## config.mk

```make
export PLATFORM = ihp-sg13g2
export DESIGN_NAME = i2c_bus_frontend
export DESIGN_NICKNAME = d
export VERILOG_FILES = /design/src/rtl/i2c_pkg.sv /design/src/rtl/i2c_glitch_filter.sv /design/src/rtl/i2c_bus_frontend.sv
export SDC_FILE = /design/constraint.sdc
export NUM_CORES = 1
export LEC_CHECK = 0
export BUFFER_PORTS_ARGS = -buffer_cell sg13g2_buf_4
export CORE_AREA = 24 24 87 90
export DETAILED_ROUTE_END_ITERATION = 7
export DIE_AREA = 0 0 111 114
export SETUP_SLACK_MARGIN = 0.02
export SLEW_MARGIN = 0
export SYNTH_ARGS = -nofsm -noshare
export SYNTH_HDL_FRONTEND = slang
export SYNTH_SLANG_ARGS = --single-unit
```

## constraint.sdc

```tcl
create_clock -name clk -period 1.6 [get_ports clk]
set_input_delay 0.24 -clock clk [delete_from_list [all_inputs] [get_ports clk]]
set_output_delay 0.24 -clock clk [all_outputs]
set_load 0.02 [all_outputs]
```

## src/rtl/i2c_pkg.sv

```systemverilog
// Shared types and default parameters for the I2C bus front end.
package i2c_pkg;

    localparam int unsigned DEF_SYNC_STAGES    = 2;
    localparam int unsigned DEF_FILTER_LEN     = 3;
    localparam int unsigned DEF_TIMEOUT_CYCLES = 1024;

    typedef enum logic {
        IDLE = 1'b0,
        BUSY = 1'b1
    } bus_state_t;

endpackage

```

## src/rtl/i2c_glitch_filter.sv

```systemverilog
// Per-line synchronizer plus persistence filter; idles at the bus high level.
module i2c_glitch_filter
    import i2c_pkg::*;
#(
    parameter int unsigned SYNC_STAGES = DEF_SYNC_STAGES,
    parameter int unsigned FILTER_LEN  = DEF_FILTER_LEN
) (
    input  logic clk,
    input  logic rst_n,
    input  logic raw,
    output logic filt,
    output logic toggle_c
);

    localparam int unsigned CW = $clog2(FILTER_LEN + 1);

    if (SYNC_STAGES < 2) begin : g_bad_sync
        $error("i2c_glitch_filter: SYNC_STAGES must be at least 2");
    end
    if (FILTER_LEN < 1) begin : g_bad_filter
        $error("i2c_glitch_filter: FILTER_LEN must be at least 1");
    end

    logic [SYNC_STAGES-1:0] sync_q;
    logic [CW-1:0]          cnt;
    logic                   synced;

    assign synced = sync_q[SYNC_STAGES-1];

    // Filtered level flips on the edge where the counter would reach FILTER_LEN.
    assign toggle_c = (synced != filt) && (cnt == CW'(FILTER_LEN - 1));

    always_ff @(posedge clk or negedge rst_n) begin
        if (!rst_n) begin
            sync_q <= '1;
            filt   <= 1'b1;
            cnt    <= '0;
        end else begin
            sync_q <= {sync_q[SYNC_STAGES-2:0], raw};
            if (toggle_c) begin
                filt <= ~filt;
                cnt  <= '0;
            end else if (synced != filt) begin
                cnt <= cnt + 1'b1;
            end else begin
                cnt <= '0;
            end
        end
    end

endmodule

```

## src/rtl/i2c_bus_frontend.sv

```systemverilog
// I2C line conditioning, edge/START/STOP detection and bus-busy tracking.
// Optional SCL-stuck-low timeout enabled by defining I2C_FRONTEND_TIMEOUT_EN.
module i2c_bus_frontend
    import i2c_pkg::*;
#(
    parameter int unsigned SYNC_STAGES    = DEF_SYNC_STAGES,
    parameter int unsigned FILTER_LEN     = DEF_FILTER_LEN,
    parameter int unsigned TIMEOUT_CYCLES = DEF_TIMEOUT_CYCLES
) (
    input  logic clk,
    input  logic rst_n,
    input  logic scl_in,
    input  logic sda_in,
    output logic scl_filt,
    output logic sda_filt,
    output logic scl_rise,
    output logic scl_fall,
    output logic start_det,
    output logic stop_det,
    output logic bus_busy,
    output logic timeout
);

    if (TIMEOUT_CYCLES < 1) begin : g_bad_timeout
        $error("i2c_bus_frontend: TIMEOUT_CYCLES must be at least 1");
    end

    logic       scl_toggle_c;
    logic       sda_toggle_c;
    logic       start_c;
    logic       stop_c;
    bus_state_t state;

    i2c_glitch_filter #(
        .SYNC_STAGES(SYNC_STAGES),
        .FILTER_LEN (FILTER_LEN)
    ) u_scl_filter (
        .clk     (clk),
        .rst_n   (rst_n),
        .raw     (scl_in),
        .filt    (scl_filt),
        .toggle_c(scl_toggle_c)
    );

    i2c_glitch_filter #(
        .SYNC_STAGES(SYNC_STAGES),
        .FILTER_LEN (FILTER_LEN)
    ) u_sda_filter (
        .clk     (clk),
        .rst_n   (rst_n),
        .raw     (sda_in),
        .filt    (sda_filt),
        .toggle_c(sda_toggle_c)
    );

    // Qualify SDA transitions with a steady-high SCL; registered so pulses align with the new level.
    assign start_c = sda_toggle_c &&  sda_filt && scl_filt && !scl_toggle_c;
    assign stop_c  = sda_toggle_c && !sda_filt && scl_filt && !scl_toggle_c;

    always_ff @(posedge clk or negedge rst_n) begin
        if (!rst_n) begin
            scl_rise  <= 1'b0;
            scl_fall  <= 1'b0;
            start_det <= 1'b0;
            stop_det  <= 1'b0;
        end else begin
            scl_rise  <= scl_toggle_c && !scl_filt;
            scl_fall  <= scl_toggle_c &&  scl_filt;
            start_det <= start_c;
            stop_det  <= stop_c;
        end
    end

    // Bus state follows the registered detector pulses, so busy lags start/stop by one cycle.
    always_ff @(posedge clk or negedge rst_n) begin
        if (!rst_n) begin
            state    <= IDLE;
            bus_busy <= 1'b0;
        end else begin
            case (state)
                IDLE: begin
                    if (start_det) begin
                        state    <= BUSY;
                        bus_busy <= 1'b1;
                    end
                end
                BUSY: begin
                    if (stop_det || timeout) begin
                        state    <= IDLE;
                        bus_busy <= 1'b0;
                    end
                end
                default: begin
                    state    <= IDLE;
                    bus_busy <= 1'b0;
                end
            endcase
        end
    end

`ifdef I2C_FRONTEND_TIMEOUT_EN
    localparam int unsigned TW = $clog2(TIMEOUT_CYCLES + 1);

    logic [TW-1:0] to_cnt;

    // Counts consecutive filtered-SCL-low cycles while the bus is owned.
    always_ff @(posedge clk or negedge rst_n) begin
        if (!rst_n) begin
            to_cnt  <= '0;
            timeout <= 1'b0;
        end else begin
            timeout <= 1'b0;
            if ((state == IDLE) || scl_filt) begin
                to_cnt <= '0;
            end else if (to_cnt == TW'(TIMEOUT_CYCLES - 1)) begin
                to_cnt  <= '0;
                timeout <= 1'b1;
            end else begin
                to_cnt <= to_cnt + 1'b1;
            end
        end
    end
`else
    assign timeout = 1'b0;
`endif

endmodule

```

# Word level (Yosys, flattened, before mapping)
# Cells that the tools add are included.
# op_classes
n_eq_ne	6
addsub	2
n_reduce_logical	14
mux	10
bitwise	3
# ops
cell	count
$logic_and A1 B1 Y1	10
$mux W2	4
$add A2 B1 Y2 const B	2
$eq A2 B2 Y1 const B	2
$mux W1	4
$ne A2 B2 Y1 const B	2
$pmux W1 S2	2
$logic_not A1 Y1	3
$not A1 Y1	3
$ne A1 B1 Y1	2
$reduce_and A2 Y1	1
# word_totals
in_bits	4
out_inout_bits	8
elab_cells	47
ff_bits	16

# Depth between registers and ports, before layout
# Gate-level depths: netlist of the first run.
# depth
depth_word	5
ltp_mapped	2
mapped_depth_nobuf	2

# Modules after synthesis
# Synthesis of the first run repeated with hierarchy kept, for this count alone.
# hier_totals
cells_unflattened	47
hier_area_um2	1068.7
# modules_own_cells
module	area_each_um2	n_inst	seq_area_each_um2	cells_each
i2c_glitch_filter	333.8	2	244.9	14
i2c_bus_frontend	401.0	1	293.9	19

# Least setup slack after synthesis of the first run
# No wires, ideal clock.
# synth_timing
path_kind	register -> register
startpoint	register u_scl_filter.filt
endpoint	register scl_rise
t_required_ns	1.462
arrival_ns	0.439
n_path_buf	0
path_slack_ns	1.023
period_less_slack_ns	0.577
path_stages_with_launch	3
setup_time_ns	0.138
path_cell_list	dfrbpq_1 > inv_1 > nor4_1
# synth_via
elab_chain_cells	3
elab_cells_between_ends	4
cone_classes	1 x eq/ne; 3 x reduce/logical
# synth_lines
item	line_no	source
start: declaration	i2c_glitch_filter.sv:11	output logic filt,
start signal: assignment	i2c_glitch_filter.sv:41	filt <= ~filt;
$ne A1 B1 Y1	i2c_glitch_filter.sv:31	assign toggle_c = (synced != filt) && (cnt == CW'(FILTER_LEN - 1));
$logic_and A1 B1 Y1	i2c_glitch_filter.sv:31	
$logic_and A1 B1 Y1 (*)	i2c_bus_frontend.sv:67	scl_rise <= scl_toggle_c && !scl_filt;
end signal: assignment	i2c_bus_frontend.sv:67	
end: declaration	i2c_bus_frontend.sv:16	output logic scl_rise,
# Mark *: on every way between the ends. The rest lies on a longest branch, timed or not.
# A chain may end at the register's enable or synchronous reset.

# Worst setup path after layout of the first run
# layout_timing
startpoint	register u_scl_filter.filt
endpoint	output scl_filt
# layout_rtl
item	line_no	source
end: declaration	i2c_bus_frontend.sv:14	output logic scl_filt,
# No word-level cell between the ends.

==> impl_metrics.csv, run 1 <==
group,metric,value,unit
outcome,status,"complete, no violations",
timing,setup_viol,0,
synthesis,dominantRegCellSynth,"dfrbpq_1",
hold_path,min_path_cells,2,
timing,drv_fanout,0,
clocking,cts_sinks,16,
final_layout,antenna_cells,0,
timing,holdWs,0.174,ns
detailed_routing,dr.first_iter.drc_count,52,
clocking,cts_tree,"done",
timing,slew_headroom,91.9,%
timing,fin_crit,0.842,ns
die,tapCellCount,0,
detailed_routing,vias,352,
setup_path,startpoint,"u_scl_filter.filt",
final_layout,n_fill_cell,245,
clocking,numCtsBuffers,5,
synthesis,syn_nets,51,
setup_path,arrival,0.60,ns
clocking,clk_transition_reported_paths,0.05,ns
synthesis,yosysTopAreaCellShare,73.2,%
setup_path,path_buf_inv,2,
setup_path,r2r_setup_slack,0.97,ns
detailed_routing,first_pass_iters,3,
setup_path,path_max_fanout,5,
global_route,grt_pass1_wl,2340,um
timing,fmax,1.19,GHz
timing,tightest_slew,0.204,ns
synthesis,synth.most_common_cell,"dfrbpq_1",
setup_path,cpPeakStageDelay,0.20,ns
synthesis,syn_area_per_cell,22.8,um2
synthesis,ys_warn_count,1,
global_route,antenna_found_initial,0,
clocking,cts-root-buf,"buf_2",
clocking,clk_path_buf_depth,2,
final_layout,fin_area,1270,um2
clocking,postCtsSetupRepairBufs,0,
die,io_pins,12,
setup_path,crit_required,1.36,ns
final_layout,multi_input_area,234,um2
placement,portBuffers,10,
synthesis,yosys_register_bits,16,
setup_path,crit_cells,2,
synthesis,yosysTopAreaCell,"dfrbpq_1",
setup_path,cpLargestDelayFamily,"buffers and inverters",
timing,finalCritPeriodShare,52.6,%
detailed_routing,route.detailed.drc,0,
global_route,overflow,0,
die,coreArea,3800,um2
die,die-area,12700,um2
synthesis,ys_seq_area_share,73.2,%
setup_path,slowest_stage,"dfrbpq_1",
timing,tns,0,ns
setup_path,path_class,"reg2out",
power_and_ir_drop,leakage,165,nW
synthesis,ys_top_cells_by_count,"dfrbpq_1, inv_1, nor3_1, nor2_1, nor2b_1",
flow_run,maxCapViolations,0,
detailed_routing,wl,1470,um
setup_path,r2r-end,"stop_det",
die,chipHeight,114,um
hold_path,holdCritPathClass,"in2reg",
global_route,grt_pass1_vias,394,
die,core.rowCount,16,
setup_path,crit_path_cell_trace,"inv_1 > buf_4",
placement,placed_area,1220,um2
timing,finClkSkew,0.00272,ns
detailed_routing,vias_per_cell,5.59,
synthesis,synthDistinctLibCells,16,
detailed_routing,postRouteAntennaNets,0,
placement,place_congestion,0.502,
die,die_x,111,um
setup_path,critPathCapture,"scl_filt",
synthesis,synth_area,1070,um2
placement,hpwl,1110,um
synthesis,yosys-top-cells-area,"dfrbpq_1, inv_1, nor3_1",
clocking,htreeDepth,2,
power_and_ir_drop,vdd_drop_max,2350,uV
power_and_ir_drop,powerDensity,811,nW/um2
setup_path,r2r.worst_path.cells,2,
final_layout,nets,69,
clocking,cts-hold-fix-buffers,0,
synthesis,synth_cells,47,
global_route,grt_max_degree,9,
setup_path,timing.rr.start,"u_scl_filter.cnt[0]",
timing,final-hold-violation-count,0,
clocking,cts-resized-gates,0,
detailed_routing,wl_per_cell,23.4,um
timing,rsz0062_at_grt,"no",
timing,maxSlewViolCount,0,
clocking,clk_latency,0.18,ns
final_layout,area_delta_synth_final,18.5,%
global_route,grt_use_total,1.88,%
die,start_util,28.1,%
setup_path,start_kind,"register",
setup_path,end_kind,"output pin",
final_layout,regArea,784,um2
final_layout,drive_above_1_share,25.4,%
[area by class of cell]
cell class / count / area share, %
flip-flops and latches: 16 / 61.8
multi-input cells: 22 / 18.5
repair buffers: 12 / 12.6
clock buffers: 5 / 3.58
inverters: 7 / 3.00
tie cells: 1 / 0.572
[routing by layer]
layer   wire length, um  GRT usage (%)  vias up
Metal2              648           3.70      157
Metal5                0              0        -
Metal1                -              -      195
Metal3              824           3.78        0
Metal4                0              0        0
[worst reg2reg max path, stage by stage, from the launching register on]
cell	delay [ns]
dfrbpq_1	0.22
nand3b_1	0.18
and4_1	0.13
[worst min path at each step]
stage                                 from  slack, ns                      to
floorplan           u_scl_filter.sync_q[0]       0.18  u_scl_filter.sync_q[1]
finish                              sda_in       0.17  u_sda_filter.sync_q[0]
detailed placement  u_scl_filter.sync_q[0]       0.19  u_scl_filter.sync_q[1]
global placement    u_sda_filter.sync_q[0]       0.19  u_sda_filter.sync_q[1]
CTS                                 scl_in       0.17  u_scl_filter.sync_q[0]
global route                        sda_in       0.15  u_sda_filter.sync_q[0]
[cell usage in the layout, fill, tap and decap left out]
master    instances
a21oi_1           1
nor2_1            3
tielo             1
mux2_1            1
nand3b_1          1
buf_1             2
inv_1             7
o21ai_1           2
buf_2             5
xnor2_1           2
buf_4            10
nor2b_2           1
dfrbpq_1         16
nor3_1            4
nand2b_1          1
nor2b_1           3
nor4_1            1
and4_1            2
[logic make-up (layout without fill, tap and decap cells)]
| group | Yosys count | count (layout) | synth area share, % |
|---|---|---|---|
| flip-flops | 16 | 16 | 73.2 |
| AND/OR/NAND/NOR | 16 | 16 | 14.9 |
| buffers and inverters | 8 | 24 | 4.24 |
| AO/OA/AOI/OAI | 3 | 3 | 2.54 |
| XOR/XNOR | 2 | 2 | 2.71 |
| other | 1 | 1 | 0.678 |
| multiplexers | 1 | 1 | 1.69 |
[power by group]
group / switching (W) / internal, W
logic: 0.0000775 / 0.0000950
clock network: 0.0000819 / 0.0000616
registers: 0.0000508 / 0.000661
[metrics by stage]
stage               total power, W  util [%]  instances  setup WS [ns]
global placement          0.000893      32.2         58          0.898
detailed placement        0.000898      32.2         58          0.887
finish                     0.00103      33.3         63          0.758
CTS                        0.00104      33.3         63          0.738
global route               0.00108      33.3         63          0.687
floorplan                 0.000818         -         47           1.02
[flip-flops by register name (all words and copies together) (netlist names), 2 cells and up]
name	flops
u_scl_filter.cnt	2
u_scl_filter.sync_q	2
u_sda_filter.sync_q	2
u_sda_filter.cnt	2
No activity file was read; power rests on OpenSTA's default activity.
==> run 2, diff against run 1 <==
==> constraint.sdc (replaced) <==
create_clock -name clk -period 0.8 [get_ports clk]
set_input_delay 0.12 -clock clk [delete_from_list [all_inputs] [get_ports clk]]
set_output_delay 0.12 -clock clk [all_outputs]
set_load 0.02 [all_outputs]
==> run 2 against run 1 <==
- die area stayed put
- utilization about the same
- global-route usage is 0.14 points lower
- combinational power up 110%
- design area rose by 0.14%
- cell count did not move
- critical endpoint unchanged
==> impl_metrics.csv, run 2 (synthesis results as in run 1) <==
group,metric,value,unit
outcome,status,"complete, no violations",
global_route,grt_pass1_wl,2150,um
power_and_ir_drop,vdd_drop_max,7090,uV
timing,maxSlewViolCount,0,
timing,slew_headroom,94.5,%
clocking,clk_transition_reported_paths,0.05,ns
timing,finClkSkew,0.00570,ns
timing,setup_viol,0,
setup_path,r2r.worst_path.cells,2,
clocking,cts-resized-gates,0,
power_and_ir_drop,powerDensity,1620,nW/um2
detailed_routing,postRouteAntennaNets,0,
final_layout,nets,69,
global_route,grt_use_total,1.74,%
die,die_x,111,um
global_route,grt_max_degree,9,
final_layout,multi_input_area,234,um2
final_layout,layout_common_cells,"dfrbpq_1, buf_4, inv_1, buf_2, nor3_1",
global_route,grt_pass1_vias,353,
clocking,cts_tree,"done",
final_layout,layout_commonest_cell,"dfrbpq_1",
placement,portBuffers,10,
final_layout,drive_above_1_share,27.0,%
detailed_routing,wl,1350,um
detailed_routing,vias,343,
final_layout,fin_area,1270,um2
clocking,postCtsSetupRepairBufs,0,
setup_path,start_kind,"register",
setup_path,end_kind,"output pin",
global_route,overflow,0,
hold_path,min_path_cells,2,
timing,finalCritPeriodShare,89.2,%
detailed_routing,dr.first_iter.drc_count,29,
placement,placed_area,1220,um2
die,die-area,12700,um2
die,tapCellCount,0,
timing,fmax,1.40,GHz
timing,rsz0062_at_grt,"no",
die,core.rowCount,16,
timing,fin_crit,0.713,ns
clocking,clk_path_buf_depth,2,
global_route,antenna_found_initial,0,
setup_path,r2r_setup_slack,0.17,ns
setup_path,crit_required,0.68,ns
die,start_util,28.1,%
setup_path,arrival,0.59,ns
placement,hpwl,1020,um
final_layout,area_delta_synth_final,18.6,%
hold_path,min_to,"u_sda_filter.sync_q[0]",
timing,final-hold-violation-count,0,
power_and_ir_drop,leakage,165,nW
clocking,numCtsBuffers,5,
detailed_routing,wl_per_cell,21.4,um
clocking,cts-hold-fix-buffers,0,
clocking,clk_latency,0.18,ns
clocking,cts-root-buf,"buf_2",
placement,pre_cts_ws,0.179,ns
final_layout,finish.utilization,33.4,%
placement,place_congestion,0.505,
clocking,cts_sinks,16,
clocking,htreeDepth,2,
timing,layout_setup_ws,0.0866,ns
timing,tns,0,ns
setup_path,path_class,"reg2out",
detailed_routing,route.detailed.drc,0,
final_layout,n_fill_cell,242,
setup_path,timing.rr.start,"u_scl_filter.cnt[0]",
hold_path,min_from,"sda_in",
final_layout,regArea,784,um2
flow_run,maxCapViolations,0,
detailed_routing,vias_per_cell,5.44,
detailed_routing,first_pass_iters,4,
die,coreArea,3800,um2
setup_path,path_max_fanout,5,
timing,tightest_slew,0.137,ns
die,chipHeight,114,um
die,io_pins,12,
setup_path,r2r-end,"stop_det",
hold_path,holdCritPathClass,"in2reg",
timing,drv_fanout,0,
final_layout,antenna_cells,0,
[run 2: cell types whose count changed in the layout (fill, tap and decap cells not counted)]
cell / previous run / this run
buf_2: 5 / 6
buf_1: 2 / 1
[run 2: worst max-delay path, stage by stage (launching register included)]
cell and delay (ns):
dfrbpq_1 0.20, inv_1 0.09, buf_4 0.13
[run 2: worst max path at each step]
| stage | from | to | cells after the start |
|---|---|---|---|
| 2_1_floorplan | u_scl_filter.filt | scl_rise | 2 |
| 3_3_place_gp | u_sda_filter.cnt[1] | u_sda_filter.filt | 2 |
| 3_5_place_dp | u_scl_filter.cnt[0] | stop_det | 2 |
| 4_1_cts | u_scl_filter.filt | scl_filt | 2 |
| 5_1_grt | u_scl_filter.filt | scl_filt | 2 |
| 6_report | u_scl_filter.filt | scl_filt | 2 |
[run 2: final cells by class]
class	count	share of cell area (%)
multi-input cells	22	18.4
repair buffers	12	12.7
tie cells	1	0.571
clock buffers	5	3.57
flip-flops and latches	16	61.7
inverters	7	3.00
[run 2: where the power goes]
group / switching [W] / internal (W) / total (W)
combinational: 0.000163 / 0.000191 / 0.000354
clock: 0.000161 / 0.000123 / 0.000284
sequential: 0.0000940 / 0.00132 / 0.00142
[run 2: through the flow]
| stage | power (W) | cells | hold slack [ns] |
|---|---|---|---|
| floorplan | 0.00164 | 47 | 0.171 |
| global placement | 0.00178 | 58 | 0.185 |
| detailed placement | 0.00179 | 58 | 0.186 |
| CTS | 0.00207 | 63 | 0.0502 |
| global route | 0.00215 | 63 | 0.0414 |
| finish | 0.00205 | 63 | 0.0565 |
[run 2: per-layer routing]
metal	wire [um]	vias to the layer above	track usage, %
Metal1	-	195	-
Metal2	594	146	3.66
Metal3	740	2	3.32
Metal4	10	0	0
Metal5	0	-	0
==> run 3, diff against run 2 <==
--- a/config.mk
+++ b/config.mk
@@ -6,9 +6,13 @@
 export NUM_CORES = 1
 export LEC_CHECK = 0
 export BUFFER_PORTS_ARGS = -buffer_cell sg13g2_buf_4
+export CAP_MARGIN = 25
+export CELL_PAD_IN_SITES_DETAIL_PLACEMENT = 0
+export CELL_PAD_IN_SITES_GLOBAL_PLACEMENT = 1
 export CORE_AREA = 24 24 87 90
 export DETAILED_ROUTE_END_ITERATION = 7
 export DIE_AREA = 0 0 111 114
+export PLACE_DENSITY_LB_ADDON = 0.1
 export SETUP_SLACK_MARGIN = 0.02
 export SLEW_MARGIN = 0
 export SYNTH_ARGS = -nofsm -noshare
==> run 3 against run 2 <==
- utilization about the same
- combinational power about the same
- design area up 0.14%
- fmax up 6.4%
- global-route usage up 0.13 points
- first-iteration DRC count is 72% lower
- critical path type unchanged
- critical endpoint unchanged
- routed wire length rose by 8.2%
- register-to-register slack hardly changed
- cell count is the same
- count of clock-buffer cells in the layout unchanged
- sequential power about the same
==> impl_metrics.csv, run 3 (synthesis results as in run 1) <==
group,metric,value,unit
die,die_x,111,um
timing,finClkSkew,0.00433,ns
clocking,numCtsBuffers,5,
timing,maxSlewViolCount,0,
detailed_routing,postRouteAntennaNets,0,
final_layout,fin_area,1270,um2
timing,tightest_slew,0.154,ns
setup_path,r2r-end,"start_det",
final_layout,antenna_cells,0,
setup_path,timing.rr.start,"u_scl_filter.cnt[0]",
die,io_pins,12,
global_route,grt_pass1_vias,360,
timing,tns,0,ns
flow_run,maxCapViolations,0,
clocking,cts_sinks,16,
global_route,grt_pass1_wl,2280,um
setup_path,arrival,0.55,ns
setup_path,path_class,"reg2out",
timing,drv_fanout,0,
final_layout,n_fill_cell,244,
detailed_routing,route.detailed.drc,0,
global_route,overflow,0,
final_layout,layout_commonest_cell,"dfrbpq_1",
detailed_routing,wl_per_cell,23.1,um
power_and_ir_drop,switching_share,20.4,%
power_and_ir_drop,vdd_drop_max,4730,uV
final_layout,area_delta_synth_final,18.8,%
clocking,cts-resized-gates,0,
final_layout,drive_above_1_share,28.6,%
timing,final-hold-violation-count,0,
placement,hpwl,1130,um
setup_path,r2r_setup_slack,0.16,ns
die,core.rowCount,16,
power_and_ir_drop,seqPwrFrac,69.1,%
hold_path,holdCritPathClass,"in2reg",
placement,place_congestion,0.489,
clocking,cts-hold-fix-buffers,0,
clocking,clk_path_buf_depth,2,
setup_path,end_kind,"output pin",
hold_path,min_path_cells,2,
global_route,grt_use_total,1.87,%
die,chipHeight,114,um
outcome,status,"complete, no violations",
timing,slew_headroom,93.9,%
timing,rsz0062_at_grt,"no",
setup_path,crit_required,0.68,ns
clocking,cts_tree,"done",
detailed_routing,first_pass_iters,3,
placement,placed_area,1220,um2
clocking,postCtsSetupRepairBufs,0,
hold_path,min_from,"scl_in",
clocking,clk_transition_reported_paths,0.05,ns
final_layout,finish.utilization,33.4,%
timing,finalCritPeriodShare,83.8,%
detailed_routing,vias,333,
detailed_routing,vias_per_cell,5.29,
setup_path,path_max_fanout,5,
global_route,antenna_found_initial,0,
global_route,grt_max_degree,8,
clocking,htreeDepth,2,
die,coreArea,3800,um2
die,start_util,28.1,%
detailed_routing,wl,1460,um
power_and_ir_drop,p_sw,0.000419,W
setup_path,start_kind,"register",
power_and_ir_drop,leakage,165,nW
power_and_ir_drop,powerDensity,1620,nW/um2
power_and_ir_drop,clkPwrFrac,13.8,%
die,tapCellCount,0,
power_and_ir_drop,comb_power_share,17.1,%
detailed_routing,dr.first_iter.drc_count,8,
timing,fmax,1.49,GHz
timing,setup_viol,0,
placement,portBuffers,10,
timing,fin_crit,0.670,ns
power_and_ir_drop,p_int,0.00164,W
clocking,clk_latency,0.18,ns
hold_path,min_to,"u_scl_filter.sync_q[0]",
final_layout,nets,69,
setup_path,r2r.worst_path.cells,2,
clocking,cts-root-buf,"buf_2",
final_layout,layout_common_cells,"dfrbpq_1, buf_4, inv_1, buf_2, nor3_1",
die,die-area,12700,um2
-- run 3: through the flow --
stage          hold WS, ns  setup slack [ns]  std cells  total power [W]
3_5_place_dp         0.184             0.171         58          0.00179
3_3_place_gp         0.184             0.188         58          0.00180
2_1_floorplan        0.171             0.223         47          0.00164
4_1_cts             0.0458            0.0586         63          0.00208
5_1_grt             0.0300            0.0604         63          0.00216
6_report            0.0558             0.130         63          0.00206
-- run 3: final cells by class --
type / instances / area [um2] / area share, %
flip-flops and latches: 16 / 784 / 61.6
multi-input cells: 22 / 234 / 18.4
repair buffers: 12 / 161 / 12.7
clock buffers: 5 / 45.4 / 3.57
inverters: 7 / 39.9 / 3.14
tie cells: 1 / 7.26 / 0.571
-- run 3: worst max-delay path by stage --
stage / from / endpoint / slack [ns] / cells after the start
2_1_floorplan: u_scl_filter.filt / scl_rise / 0.22 / 2
3_3_place_gp: u_sda_filter.cnt[1] / u_sda_filter.filt / 0.19 / 2
3_5_place_dp: u_scl_filter.cnt[0] / start_det / 0.17 / 2
4_1_cts: u_scl_filter.filt / scl_filt / 0.06 / 2
5_1_grt: u_scl_filter.filt / scl_filt / 0.06 / 2
6_report: u_scl_filter.filt / scl_filt / 0.13 / 2
-- run 3: power by group through the flow --
stage / clock, W / combinational, W / sequential [W]
2_1_floorplan: 0 / 0.000210 / 0.00143
3_3_place_gp: 0 / 0.000365 / 0.00143
3_5_place_dp: 0 / 0.000354 / 0.00144
4_1_cts: 0.000299 / 0.000356 / 0.00142
5_1_grt: 0.000334 / 0.000388 / 0.00144
6_report: 0.000284 / 0.000351 / 0.00142
-- run 3: critical path, cell delays in order (launching register included) --
cell and delay (ns):
dfrbpq_1 0.21, inv_2 0.06, buf_4 0.11
-- run 3: routing by layer --
layer	global-route usage, %	up-vias	wire (um)
Metal1	-	195	-
Metal2	4.24	138	761
Metal3	3.35	0	694
Metal4	0	0	0
Metal5	0	-	0
